<file path="config.mk">
export PLATFORM = asap7
export DESIGN_NAME = debug_dump_tx
export DESIGN_NICKNAME = d
export VERILOG_FILES = /design/src/rtl/debug_pkg.sv /design/src/rtl/debug_dump_tx_byte_issuer.sv /design/src/rtl/debug_dump_tx.sv
export SDC_FILE = /design/constraint.sdc
export NUM_CORES = 1
export LEC_CHECK = 0
export BUFFER_PORTS_ARGS = -buffer_cell BUFx2_ASAP7_75t_R
export CORE_MARGIN = 1
export CORE_UTILIZATION = 45
export CORNER = TC
export CTS_CLUSTER_SIZE = 10
export DETAILED_ROUTE_END_ITERATION = 8
export PLACE_DENSITY = 0.79
export SLEW_MARGIN = 0
export SYNTH_ARGS = -nofsm -noshare
export SYNTH_HDL_FRONTEND = slang
export SYNTH_HIERARCHICAL = 1
export SYNTH_MINIMUM_KEEP_SIZE = 0
export SYNTH_SLANG_ARGS = --single-unit
export TNS_END_PERCENT = 50
</file>
<file path="constraint.sdc">
# times in ps, capacitances in fF
create_clock -name i_clk -period 470 [get_ports i_clk]
set_input_delay 117.5 -clock i_clk [delete_from_list [all_inputs] [get_ports i_clk]]
set_output_delay 117.5 -clock i_clk [all_outputs]
set_load 1 [all_outputs]
</file>
<file path="src/rtl/debug_pkg.sv">
// Shared definitions for the debug dump transmitter: FSM state encoding
// and frame constants.
package debug_pkg;

    typedef enum logic [3:0] {
        IDLE       = 4'd0,
        SEND_HDR   = 4'd1,
        SEND_PC_H  = 4'd2,
        SEND_PC_L  = 4'd3,
        SEND_ACC_H = 4'd4,
        SEND_ACC_L = 4'd5,
        MEM_REQ    = 4'd6,
        MEM_WAIT   = 4'd7,
        SEND_MEM_H = 4'd8,
        SEND_MEM_L = 4'd9,
        DONE       = 4'd10
    } state_t;

    // First byte of every frame.
    localparam logic [7:0] HEADER_DEFAULT = 8'hA5;

    // Header + PC (2 bytes) + ACC (2 bytes); memory words follow.
    localparam int FRAME_FIXED_BYTES = 5;

    // Total bytes in a frame dumping n_words memory words.
    function automatic int frame_len(input int n_words);
        return FRAME_FIXED_BYTES + 2 * n_words;
    endfunction

endpackage

</file>
<file path="src/rtl/debug_dump_tx_byte_issuer.sv">
// Hands one byte at a time to uart_tx: a load pulse latches the byte and
// raises a single-cycle tx_start; the matching tx_done comes back as "sent".
module byte_issuer (
    input  logic       clk,
    input  logic       rst_n,
    input  logic       load,
    input  logic [7:0] load_byte,
    input  logic       tx_done,
    output logic [7:0] tx_data,
    output logic       tx_start,
    output logic       sent
);

    logic pending_q;

    // A done that lands on the start cycle belongs to an earlier byte, so it
    // is masked; only a done while the byte is outstanding counts.
    assign sent = pending_q & tx_done & ~tx_start;

    // Latch the byte, pulse tx_start once, track the outstanding byte.
    always_ff @(posedge clk or negedge rst_n) begin
        if (!rst_n) begin
            tx_data   <= 8'h00;
            tx_start  <= 1'b0;
            pending_q <= 1'b0;
        end else begin
            tx_start <= load;
            if (load) begin
                tx_data   <= load_byte;
                pending_q <= 1'b1;
            end else if (sent) begin
                pending_q <= 1'b0;
            end
        end
    end

endmodule

</file>
<file path="src/rtl/debug_dump_tx.sv">
// Debug dump transmitter: on start, snapshots PC/ACC and streams
// HEADER, PC, ACC and N_WORDS data-memory words to uart_tx, MSB byte first.
module debug_dump_tx
    import debug_pkg::*;
#(
    parameter int         DATA_WIDTH = 16,
    parameter int         ADDR_WIDTH = 11,
    parameter int         N_WORDS    = 16,
    parameter logic [7:0] HEADER     = HEADER_DEFAULT
) (
    input  logic                  i_clk,
    input  logic                  i_rst_n,
    input  logic                  i_start,
    input  logic [ADDR_WIDTH-1:0] i_PC,
    input  logic [DATA_WIDTH-1:0] i_ACC,
    output logic [ADDR_WIDTH-1:0] o_mem_addr,
    output logic                  o_mem_rd,
    input  logic [DATA_WIDTH-1:0] i_mem_data,
    output logic [7:0]            o_tx_data,
    output logic                  o_tx_start,
    input  logic                  i_tx_done,
    output logic                  o_busy,
    output logic                  o_done
);

    // One extra bit so N_WORDS = 2^ADDR_WIDTH is representable.
    localparam int CNT_W = ADDR_WIDTH + 1;

    state_t                state_q, state_d;
    logic [ADDR_WIDTH-1:0] pc_q;
    logic [DATA_WIDTH-1:0] acc_q;
    logic [7:0]            word_lo_q;
    logic [CNT_W-1:0]      cnt_q;

    logic [15:0] pc16, acc16, mem16;
    logic        snap, cnt_inc, word_ld, load, sent, last_word;
    logic [7:0]  load_byte;

    // Frame fields are 16 bits wide; PC is zero-extended.
    assign pc16      = 16'(pc_q);
    assign acc16     = 16'(acc_q);
    assign mem16     = 16'(i_mem_data);
    assign last_word = (cnt_q == CNT_W'(N_WORDS - 1));

    assign o_mem_addr = cnt_q[ADDR_WIDTH-1:0];
    assign o_busy     = (state_q != IDLE) && (state_q != DONE);
    assign o_done     = (state_q == DONE);

    // State register.
    always_ff @(posedge i_clk or negedge i_rst_n) begin
        if (!i_rst_n) state_q <= IDLE;
        else          state_q <= state_d;
    end

    // Snapshot, word counter and low half of the fetched memory word.
    always_ff @(posedge i_clk or negedge i_rst_n) begin
        if (!i_rst_n) begin
            pc_q      <= '0;
            acc_q     <= '0;
            cnt_q     <= '0;
            word_lo_q <= 8'h00;
        end else begin
            if (snap) begin
                pc_q  <= i_PC;
                acc_q <= i_ACC;
                cnt_q <= '0;
            end else if (cnt_inc) begin
                cnt_q <= cnt_q + 1'b1;
            end
            if (word_ld) word_lo_q <= mem16[7:0];
        end
    end

    // Next state; each SEND_* byte is loaded on the transition into it so
    // tx_start rises on that state's first cycle. The high memory byte comes
    // straight from the read port because it is only registered at that edge.
    always_comb begin
        state_d   = state_q;
        snap      = 1'b0;
        cnt_inc   = 1'b0;
        word_ld   = 1'b0;
        load      = 1'b0;
        load_byte = 8'h00;
        o_mem_rd  = 1'b0;
        unique case (state_q)
            IDLE: if (i_start) begin
                snap = 1'b1; load = 1'b1; load_byte = HEADER; state_d = SEND_HDR;
            end
            SEND_HDR: if (sent) begin
                load = 1'b1; load_byte = pc16[15:8]; state_d = SEND_PC_H;
            end
            SEND_PC_H: if (sent) begin
                load = 1'b1; load_byte = pc16[7:0]; state_d = SEND_PC_L;
            end
            SEND_PC_L: if (sent) begin
                load = 1'b1; load_byte = acc16[15:8]; state_d = SEND_ACC_H;
            end
            SEND_ACC_H: if (sent) begin
                load = 1'b1; load_byte = acc16[7:0]; state_d = SEND_ACC_L;
            end
            SEND_ACC_L: if (sent) state_d = MEM_REQ;
            MEM_REQ: begin
                o_mem_rd = 1'b1; state_d = MEM_WAIT;
            end
            MEM_WAIT: begin
                word_ld = 1'b1; load = 1'b1; load_byte = mem16[15:8]; state_d = SEND_MEM_H;
            end
            SEND_MEM_H: if (sent) begin
                load = 1'b1; load_byte = word_lo_q; state_d = SEND_MEM_L;
            end
            SEND_MEM_L: if (sent) begin
                if (last_word) begin
                    state_d = DONE;
                end else begin
                    cnt_inc = 1'b1; state_d = MEM_REQ;
                end
            end
            DONE:    state_d = IDLE;
            default: state_d = IDLE;
        endcase
    end

    byte_issuer u_issuer (
        .clk       (i_clk),
        .rst_n     (i_rst_n),
        .load      (load),
        .load_byte (load_byte),
        .tx_done   (i_tx_done),
        .tx_data   (o_tx_data),
        .tx_start  (o_tx_start),
        .sent      (sent)
    );

endmodule

</file>
======== After elaboration in Yosys (flattened, before gate mapping) ========
Cells that the tools add are included.
Widths: inputs -> output; s select.
word-level totals
  logic and storage cells ................. 69
  flip-flop bits (word level) ............. 61
  output and inout port bits .............. 23
  input bits .............................. 47
cells by class
  mux-type cells .......................... 30
  eq/ne operators ......................... 20
  bitwise gates (word level) .............. 3
  reduce and logical (&&, ||, !) cells .... 7
  add/subtract/negate cells ............... 1
operators by type and width
  kind                   count
  $pmux 8 s7             1
  $mux 8                 5
  $pmux 4 s10            1
  $mux 4                 9
  $mux 12                2
  $eq 4x3->1 const B     4
  $ne 2x2->1 const B     8
  $add 12x1->12 const B  1
  $eq 12x4->1 const B    1
  $eq 4x4->1 const B     3
  $mux 1                 10
  $eq 4x2->1 const B     2
  $reduce_and 8->1       1
  $reduce_or 5->1        1
  $eq 4x1->1 const B     1
  $logic_not 4->1        1
  $ne 4x4->1 const B     1
  $reduce_bool 2->1      2
  $reduce_bool 4->1      1
  $mux 3                 1
  $pmux 1 s3             1
  $and 1x1->1            2
  $logic_and 1x1->1      1
  $not 1->1              1

======== Depth between registers and ports, before layout ========
Gate-level depths: netlist of the first run.
  word-level depth ........................ 6
  gate-level depth with buffers ........... 11
  gate-level depth less buffers ........... 8

======== By module ========
Netlist of the first run, hierarchy kept.
by module, submodules not included
  module         instances  cells each  area an instance (um2)  sequential area each (um2)
  debug_dump_tx  1          291         41.670                  19.333
  byte_issuer    1          43          6.576                   3.791

======== Worst setup path after synthesis of the first run ========
No wires, ideal clock.
  kind .................................... input-to-reg
  from .................................... input i_tx_done
  to ...................................... register u_issuer.tx_data[2]
  cell stages on the path ................. 11
  data arrival time ....................... 358.3 ps
  buffers on the path ..................... 3
  library setup time ...................... 18.8 ps
  path slack .............................. 92.9 ps
  required time ........................... 451.2 ps
  path through ............................ NAND2x1 NOR2x1 BUFx2 AO21x1 AND3x1 AO221x1 AO32x1 BUFx12f BUFx12f NAND2x2 OA21x2
on the way
  word-level cells in the longest chain between the ends .. 4
  elaborated cells on any way between the ends .. 10
  classes of those cells .................. mux (8); bitwise (2)
ends and longest elaborated chain
  what                       line                             RTL
  start, declared            debug_dump_tx.sv:21              input logic i_tx_done,
  $and 1x1->1 (2 in series)  debug_dump_tx_byte_issuer.sv:18  assign sent = pending_q & tx_done & ~tx_start;
  named net sent             debug_dump_tx.sv:36              logic snap, cnt_inc, word_ld, load, sent, last_word;
  $mux 1                     n/a
  $pmux 1 s3                 debug_dump_tx.sv:85              unique case (state_q)
  named net load             debug_dump_tx.sv:36
  end signal, assigned       debug_dump_tx_byte_issuer.sv:29  tx_data <= load_byte;
  end, declared              debug_dump_tx_byte_issuer.sv:9   output logic [7:0] tx_data,
The timed path passes the listed nets, and every way through them passes these cells.
A chain may end at the register's enable or synchronous reset.

======== Worst setup path after layout of the first run ========
  from .................................... register state_q[1]
  to ...................................... output o_busy
on the way
  word-level cells in the longest chain between the ends .. 2
  elaborated cells on any way between the ends .. 3
  classes of those cells .................. eq/ne (1); reduce/logical (2)
ends and longest elaborated chain
  what                                             line                 RTL
  start, declared                                  debug_dump_tx.sv:29  state_t state_q, state_d;
  start signal, assigned                           debug_dump_tx.sv:52  else state_q <= state_d;
  $ne 4x4->1 or $reduce_bool 4->1 (tied branches)  debug_dump_tx.sv:46  assign o_busy = (state_q != IDLE) && (state_q != DONE);
  $logic_and 1x1->1 (*)                            debug_dump_tx.sv:46
  end, declared                                    debug_dump_tx.sv:22  output logic o_busy,
Mark *: on every way between the ends. The rest lies on a longest branch, timed or not.

==> results of run 1 <==
[critical path: stages (launching register included)]
cell and delay, ps:
DFFASRHQNx1 108, INVx1 42, AND2x2 37, OR3x1 30
BUFx2 21
[state kept, by name, summed over array words and instances (netlist names)]
name                cells
acc16                  16
cnt_q                  12
pc_q                   11
u_issuer/tx_data        8
word_lo_q               8
state_q                 4
u_issuer/pending_q      1
u_issuer/tx_start       1
[metal layers]
metal | up-vias | GRT usage (%) | share of wire (%)
M1 | 1301 | - | -
M2 | 1868 | 18.8 | 36
M3 | 268 | 13.9 | 47
M4 | 51 | 2.59 | 13
M5 | 0 | 3.28 | 4.9
M6 | 0 | 0 | 0
M7 | - | 0 | 0
[synthesized netlist by cell type]
cell / count
AND2x2: 5
AND3x1: 8
AND4x1: 2
AND5x1: 2
AO21x1: 64
AO221x1: 5
AO22x1: 1
AO32x1: 4
AOI211x1: 2
AOI21x1: 3
BUFx12f: 2
BUFx2: 31
DFFASRHQNx1: 61
INVx1: 29
NAND2x1: 9
NAND2x2: 1
NOR2x1: 47
NOR3x1: 1
OA211x2: 2
OA21x2: 8
OA222x2: 3
OA22x2: 7
OAI21x1: 5
OAI22x1: 8
OR2x2: 2
OR3x1: 10
OR4x1: 6
OR5x1: 2
TIEHIx1: 2
XNOR2x1: 1
XNOR2x2: 1
[layout make-up]
type	instances	share of cell area, %
Clock buffer	12	2.00
Clock inverter	1	0.128
Inverter	29	2.23
Multi-Input combinational cell	209	36.9
Sequential cell	61	40.7
Tap cell	76	3.90
Tie cell	61	4.69
Timing Repair Buffer	73	9.46
[path summary, 6_finish.rpt]
check                           cells past startpoint                               to
min in group asynchronous                           1         word_lo_q[5]$_DFFE_PN0P_
worst max register to register                      8  u_issuer/tx_data[2]$_DFFE_PN0P_
worst min register to register                      1             cnt_q[9]$_DFFE_PN0P_
worst min-delay path                                1             cnt_q[9]$_DFFE_PN0P_
worst max-delay path                                4                           o_busy
max in group asynchronous                           1           state_q[2]$_DFFE_PN0P_
[layout by cell type, fill, tap and decap left out, types with 8 or more instances in the layout]
cell type    Yosys  routed
NAND2x1          9       9
OR3x1           10      10
TIEHIx1          2      61
AO21x1          64      64
OAI22x1          8       8
AND3x1           8       8
NOR2x1          47      47
OA21x2           8       8
INVx1           29      29
BUFx2           31      79
DFFASRHQNx1     61      61
[kinds of logic (layout without fill, tap and decap cells)]
family	Yosys count	after routing
compound gates	112	112
simple gates	95	95
buf+inv	62	115
flops	61	61
other cells	2	61
xor+xnor	2	2
[power by group]
group / leakage [nW] / internal [mW] / switching, mW
registers: 11.3 / 0.114 / 0
logic: 33.7 / 0.00504 / 0.00854
clock network: 1.37 / 0.0398 / 0.0504
==> flow_summary.yaml, run 1 <==
synth:
  synthAdderAreaFrac_pct: 0
  synth-xor-area-share_pct: 0.695
  yosysUniqueCellTypes: 31
  yosysTopAreaCell: "DFFASRHQNx1"
  ys_seq_area_share_pct: 47.9
  synthTopCellsByArea: "DFFASRHQNx1 (48%), AO21x1 (12%), NOR2x1 (8.5%)"
  avgSynthCellArea_sq_um: 0.144
  synth_comb_area_leader: "compound AO/OA/AOI/OAI gates"
  syn_inst: 334
  yosysTopAreaCellShare_pct: 47.9
  netlist_area_sq_um: 48.2
  synth_seq_cells: 61
  synthSimpleGateAreaFrac_pct: 18.0
  synth-compound-area-share_pct: 24.8
  ys_warn_count: 33
place:
  place_hpwl_microns: 697
  port_buffers: 69
  dp.cells: 509
  place_worst_setup_slack_ps: 45.6
  place_area_sq_um: 55.6
  place.gp.congestion: 0.562
grt:
  grt_max_degree: 62
  grt_pass1_wl_microns: 1510
  first_global_vias: 3154
  track_usage_pct: 7.76
  gr-total-overflow: 0
layout:
  seq_area_sq_um: 23.1
  drive_above_1_share_pct: 25.8
  stdcell_count: 522
  nFillCells: 584
  antenna-diode-count: 0
  fin_area_sq_um: 56.8
  finish.utilization_pct: 53.7
  num-nets-final: 491
  multiInputGateArea_sq_um: 21.0
  area_growth_pct: 17.8
sta:
  final.min_clock_period_ps: 419
  rsz0062_at_grt: "no"
  hold_viol_final: 0
  timing.final.ws_setup_ps: 51.0
  finClkSkew_ps: 5.18
  fin_crit_sh_pct: 89.2
  maxSlewHeadroom_pct: 14.3
  finalSetupViolations: 0
  whs_ps: 65.0
  slew_viol_final: 0
  worstMarginPinSlew_ps: 274
  fin_setup_tns_ps: 0
  fmax_mhz: 2390
clock_tree:
  htreeDepth: 3
  cts_hold_buf: 0
  clock_latency_ps: 61
  cts_sinks: 61
  numCtsBuffers: 9
  root_buffer: "BUFx2"
  path_clk_slew_ps: 28
  cts_tree: "done"
  clock_path_buffers: 2
  postCtsSetupBuffers: 0
  cts_resized: 0
setup_path:
  cp.arrival_ps: 302
  critical_path_class: "reg2out"
  cp_max_fo: 15
  worstSetupStartpointType: "flop"
  startpoint: "state_q[1]$_DFFE_PN0P_"
  worstPathRequired_ps: 353
  cp-end-kind: "primary output"
  rrSetupSlack_ps: 91
  r2r_start: "state_q[2]$_DFFE_PN0P_"
drt:
  dr_total_vias: 3488
  drc_errors: 0
  wl_m3_microns: 441
  m2_length_microns: 340
  drt-initial-drc-count: 153
  wl_m4_microns: 120
  ant_nets: 0
  postRouteWirelength_microns: 947
  drt_pass1_iterations: 4
  wire_per_inst_microns: 1.81
  vias_per_cell: 6.68
floorplanning:
  rows: 38
  start_util_pct: 45.6
  core_sq_um: 106
  fp.dieArea_sq_um: 153
  pin_count: 70
  die_x_microns: 12.4
  die_y_microns: 12.4
power:
  power_uw: 218
  peakVddDrop_mv: 1.69
  p_leak_nw: 46.4
  p_per_area_nw_per_um2: 3840
flow_run:
  drv_cap: 0
hold_path:
  hp-class: "reg2reg"
  min_from: "cnt_q[9]$_DFFE_PN0P_"
status:
  status: "completed"
(Power assumes the default switching activity.)
==> inputs of run 2 (changes only) <==
SYNTH_HIERARCHICAL = unset   (was 1)
SYNTH_MINIMUM_KEEP_SIZE = unset   (was 0)
==> run 2 against run 1 <==
  * Worst setup slack better by 3.6 ps
  * Global-route usage rose by 0.28 points
  * Critical path depth is the same
  * Clock power up 29%
  * Maximum frequency grew 0.88%
  * Combinational power rose to 23 times the previous value
  * Total power increased to 3.3 times the previous value
  * Clock skew is 0.16 ps lower
  * Count of clock-buffer cells in the layout is 2 higher
==> flow_summary.yaml, run 2 <==
synth:
  ys_seq_area_share_pct: 47.8
  syn_inst: 334
  netlist_area_sq_um: 48.4
  synth_seq_cells: 61
  synth_most_common_cell: "DFFASRHQNx1"
  ys_warn_count: 1
  yosysTopAreaCell: "DFFASRHQNx1"
  yosysUniqueCellTypes: 38
  avgSynthCellArea_sq_um: 0.145
  synth_commonest_cells: "DFFASRHQNx1 (61), AO21x1 (42), NOR2x1 (36), INVx1 (32), BUFx2 (25)"
  yosysTopAreaCellShare_pct: 47.8
  yosys_most_used_dff: "DFFASRHQNx1"
  synthTopCellsByArea: "DFFASRHQNx1 (48%), AO21x1 (7.6%), NOR2x1 (6.5%)"
  async_flop_share_pct: 100
layout:
  nFillCells: 549
  largest_reg_flops: 16
  fin_area_sq_um: 58.2
  finish.utilization_pct: 55.0
  stdcell_count: 529
  area_growth_pct: 20.3
  antenna-diode-count: 0
  drive_above_1_share_pct: 30.5
  num-nets-final: 496
  layout_common_cells: "BUFx2 (78), DFFASRHQNx1 (61), TIEHIx1 (61)"
  mostFrequentLayoutCell: "BUFx2"
sta:
  whs_ps: 56.2
  finClkSkew_ps: 5.02
  fmax_mhz: 2410
  fin_setup_tns_ps: 0
  rsz0062_at_grt: "no"
  maxSlewHeadroom_pct: 32.3
  slew_viol_final: 0
  final.min_clock_period_ps: 415
  timing.final.ws_setup_ps: 54.6
  fin_crit_sh_pct: 88.4
  hold_viol_final: 0
  finalSetupViolations: 0
  worstMarginPinSlew_ps: 217
clock_tree:
  clock_latency_ps: 61
  clock_path_buffers: 2
  cts_sinks: 61
  htreeDepth: 3
  cts_resized: 0
  root_buffer: "BUFx2"
  cts_tree: "done"
  postCtsSetupBuffers: 0
  numCtsBuffers: 9
  path_clk_slew_ps: 31
  cts_hold_buf: 0
setup_path:
  cp_max_fo: 13
  worstPathRequired_ps: 353
  max_stage_delay_ps: 102
  critical_path_class: "reg2out"
  cp-end-kind: "primary output"
  critPathBufInv: 2
  slowest_stage: "DFFASRHQNx1"
  worstSetupStartpointType: "flop"
  critical-path-top-delay-family: "flip-flops"
  cp.arrival_ps: 298
  path_cells: "INVx2 > AND2x2 > OR4x1 > BUFx2"
floorplanning:
  start_util_pct: 45.7
  die_x_microns: 12.4
  core_sq_um: 106
  pin_count: 70
  rows: 38
  die_y_microns: 12.4
  fp.dieArea_sq_um: 153
grt:
  track_usage_pct: 8.04
  grt_pass1_wl_microns: 1590
  gr-total-overflow: 0
  first_global_vias: 3321
  grt_max_degree: 62
drt:
  drc_errors: 0
  wl_m4_microns: 121
  dr_total_vias: 3558
  vias_per_cell: 6.73
  wire_per_inst_microns: 1.86
  drt-initial-drc-count: 132
  drt_pass1_iterations: 4
  ant_nets: 0
  postRouteWirelength_microns: 982
  m2_length_microns: 363
  wl_m3_microns: 466
place:
  place_hpwl_microns: 736
  port_buffers: 69
  place.gp.congestion: 0.554
  place_area_sq_um: 56.4
  place_worst_setup_slack_ps: 116
  dp.cells: 514
status:
  status: "completed"
power:
  p_leak_nw: 38.5
  peakVddDrop_mv: 3.47
  p_per_area_nw_per_um2: 12300
  power_uw: 717
flow_run:
  drv_cap: 0
hold_path:
  hp-class: "reg2reg"
run 2: cell types whose count changed in the layout (fill, tap and decap cells not counted), sizes merged, moves of 4 or more:
cell	before	now
AO21	64	43
NOR2	47	36
OR4	6	13
AND2	5	19
INV	30	36
OA22	7	3
OA211	2	6
AND3	8	14
run 2: path summary, 6_finish.rpt:
path                                                 startpoint                               to  slack (ps)  cells after the start
worst max-delay path                     state_q[3]$_DFFE_PN0P_                           o_busy          55                      4
worst min-delay path            u_issuer.tx_data[0]$_DFFE_PN0P_  u_issuer.tx_data[0]$_DFFE_PN0P_          56                      1
worst min register to register  u_issuer.tx_data[0]$_DFFE_PN0P_  u_issuer.tx_data[0]$_DFFE_PN0P_          56                      1
max in group asynchronous                               i_rst_n             acc16[2]$_DFFE_PN0P_         316                      2
worst max register to register           state_q[2]$_DFFE_PN0P_  u_issuer.tx_data[7]$_DFFE_PN0P_         119                      4
min in group asynchronous                               i_rst_n             cnt_q[2]$_DFFE_PN0P_          87                      2
run 2: logic make-up (layout without fill, tap and decap cells):
kind of cell	Yosys count	count (layout)	synth area share (%)
AND/OR/NAND/NOR	120	120	23.5
AO/OA/AOI/OAI	86	86	20.0
buffers and inverters	63	122	7.66
XOR/XNOR	3	3	0.995
flip-flops	61	61	47.8
other	1	61	0.0904
run 2: area by class of cell:
cell class	count	area, sq um	share of cell area, %
Tap cell	76	2.22	3.81
Clock buffer	14	1.62	2.78
Multi-Input combinational cell	209	21.5	37.0
Inverter	35	1.59	2.73
Clock inverter	1	0.102	0.175
Timing Repair Buffer	72	5.35	9.20
Sequential cell	61	23.1	39.8
Tie cell	61	2.67	4.59
run 2: metal layers:
| metal | vias up | global-route usage, % | part of all wire (%) |
|---|---|---|---|
| M7 | - | 0 | 0 |
| M6 | 0 | 0 | 0 |
| M5 | 0 | 2.56 | 3.1 |
| M4 | 42 | 2.71 | 12 |
| M3 | 277 | 15.5 | 47 |
| M2 | 1911 | 18.9 | 37 |
| M1 | 1328 | - | - |
run 2: report_power, final:
| group | total (mW) | internal, mW | switching (mW) |
|---|---|---|---|
| registers | 0.288 | 0.225 | 0.0623 |
| clock network | 0.116 | 0.0611 | 0.0545 |
| logic | 0.314 | 0.158 | 0.156 |
run 2: worst register-to-register path, stage delays in order, from the launching register on:
cell,delay (ps)
DFFASRHQNx1,106
INVx2,45
AND3x1,103
AND2x2,55
OA31x2,26
==> inputs of run 3 (changes only) <==
clock period = 443 ps   (was 470 ps; I/O delays follow)
==> run 3 against run 2 <==
  * Combinational power up 6.4%
  * Core utilization down 0.055 points
  * Cell area down 0.10%
  * First-iteration DRC count down 14%
  * Critical path depth unchanged
  * Wire length up 1.7%
  * Worst setup slack worse by 25 ps
  * Hold slack better by 0.15 ps
  * Die area unchanged
  * Cell count up 0.38%
  * Largest cell class unchanged
  * Highest routed layer unchanged
==> flow_summary.yaml, run 3 (synthesized netlist as in run 2, its figures left out) <==
status:
  status: "completed"
drt:
  postRouteWirelength_microns: 999
  drt_pass1_iterations: 4
  vias_per_cell: 6.65
  drc_errors: 0
  wire_per_inst_microns: 1.88
  drt-initial-drc-count: 113
  ant_nets: 0
  dr_total_vias: 3529
layout:
  seq_area_sq_um: 23.1
  drive_above_1_share_pct: 30.8
  layout_common_cells: "BUFx2 (78), DFFASRHQNx1 (61), TIEHIx1 (61)"
  multiInputGateArea_sq_um: 21.5
  stdcell_count: 531
  num-nets-final: 497
  area_growth_pct: 20.1
  antenna-diode-count: 0
  largest_reg_flops: 16
  nFillCells: 553
  mostFrequentLayoutCell: "BUFx2"
sta:
  rsz0062_at_grt: "no"
  hold_viol_final: 0
  whs_ps: 56.3
  final.min_clock_period_ps: 414
  worstMarginPinSlew_ps: 176
  fin_crit_sh_pct: 93.4
  finClkSkew_ps: 6.48
  slew_viol_final: 0
  fmax_mhz: 2420
  fin_setup_tns_ps: 0
  finalSetupViolations: 0
  maxSlewHeadroom_pct: 45.2
power:
  p_per_area_nw_per_um2: 13000
  p_leak_nw: 38.4
  power_uw: 753
  peakVddDrop_mv: 3.88
setup_path:
  max_stage_delay_ps: 117
  cp-end-kind: "primary output"
  critPathBufInv: 2
  cp.arrival_ps: 303
  worstSetupStartpointType: "flop"
  path_cells: "INVx3 > AND2x2 > OR4x1 > BUFx2"
  worstPathRequired_ps: 332
  slowest_stage: "DFFASRHQNx1"
  cp_max_fo: 15
  critical_path_class: "reg2out"
  critical-path-top-delay-family: "flip-flops"
clock_tree:
  clock_latency_ps: 63
  root_buffer: "BUFx2"
  numCtsBuffers: 9
  htreeDepth: 3
  postCtsSetupBuffers: 0
  cts_tree: "done"
  cts_hold_buf: 0
  path_clk_slew_ps: 35
  cts_resized: 0
  cts_sinks: 61
  clock_path_buffers: 2
place:
  place_hpwl_microns: 757
  port_buffers: 69
  dp.cells: 515
  place.gp.congestion: 0.558
grt:
  track_usage_pct: 8.02
  grt_max_degree: 47
  first_global_vias: 3340
  grt_pass1_wl_microns: 1580
  gr-total-overflow: 0
floorplanning:
  die_x_microns: 12.4
  die_y_microns: 12.4
  fp.dieArea_sq_um: 153
  core_sq_um: 106
  start_util_pct: 45.7
  rows: 38
  pin_count: 70
flow_run:
  drv_cap: 0
hold_path:
  hp-class: "reg2reg"
run 3: path summary, 6_finish.rpt:
path	slack, ps	depth (start not counted)	startpoint	end
hold / removal	56	1	u_issuer.tx_data[0]$_DFFE_PN0P_	u_issuer.tx_data[0]$_DFFE_PN0P_
min in group asynchronous	73	1	i_rst_n	cnt_q[4]$_DFFE_PN0P_
setup reg to reg	92	5	state_q[1]$_DFFE_PN0P_	u_issuer.tx_data[4]$_DFFE_PN0P_
hold reg to reg	56	1	u_issuer.tx_data[0]$_DFFE_PN0P_	u_issuer.tx_data[0]$_DFFE_PN0P_
max in group asynchronous	263	2	i_rst_n	word_lo_q[7]$_DFFE_PN0P_
setup / recovery	29	4	state_q[1]$_DFFE_PN0P_	o_busy
run 3: layout make-up:
type | instances | share of cell area, %
Sequential cell | 61 | 39.8
Multi-Input combinational cell | 209 | 37.0
Timing Repair Buffer | 73 | 9.36
Tie cell | 61 | 4.59
Tap cell | 76 | 3.81
Inverter | 35 | 2.74
Clock buffer | 12 | 2.13
Clock inverter | 4 | 0.577
run 3: per-layer routing:
layer	GRT usage, %	wire length [microns]	part of all wire, %	vias to the layer above
M7	0	0	0	-
M4	3.26	129	13	41
M1	-	-	-	1331
M6	0	0	0	0
M5	2.31	31	3.1	0
M3	15.7	486	49	277
M2	18.2	352	35	1880
run 3: where the power goes:
group	leakage (nW)	internal [mW]	switching, mW	total (mW)
registers	10.0	0.239	0.0672	0.306
logic	26.5	0.168	0.165	0.334
clock network	1.85	0.0507	0.0623	0.113
total	38.4	0.458	0.295	0.753
run 3: stage by stage:
stage                     instance area, sq um  utilization (%)  setup WS (ps)
final                                     58.1             54.9           29.2
after global routing                      58.1             54.9           14.6
after CTS                                 58.1             54.9           30.4
after detailed placement                  56.5             53.4           95.3
after global placement                    56.5             53.4           98.6
after floorplan                           51.0                -            127
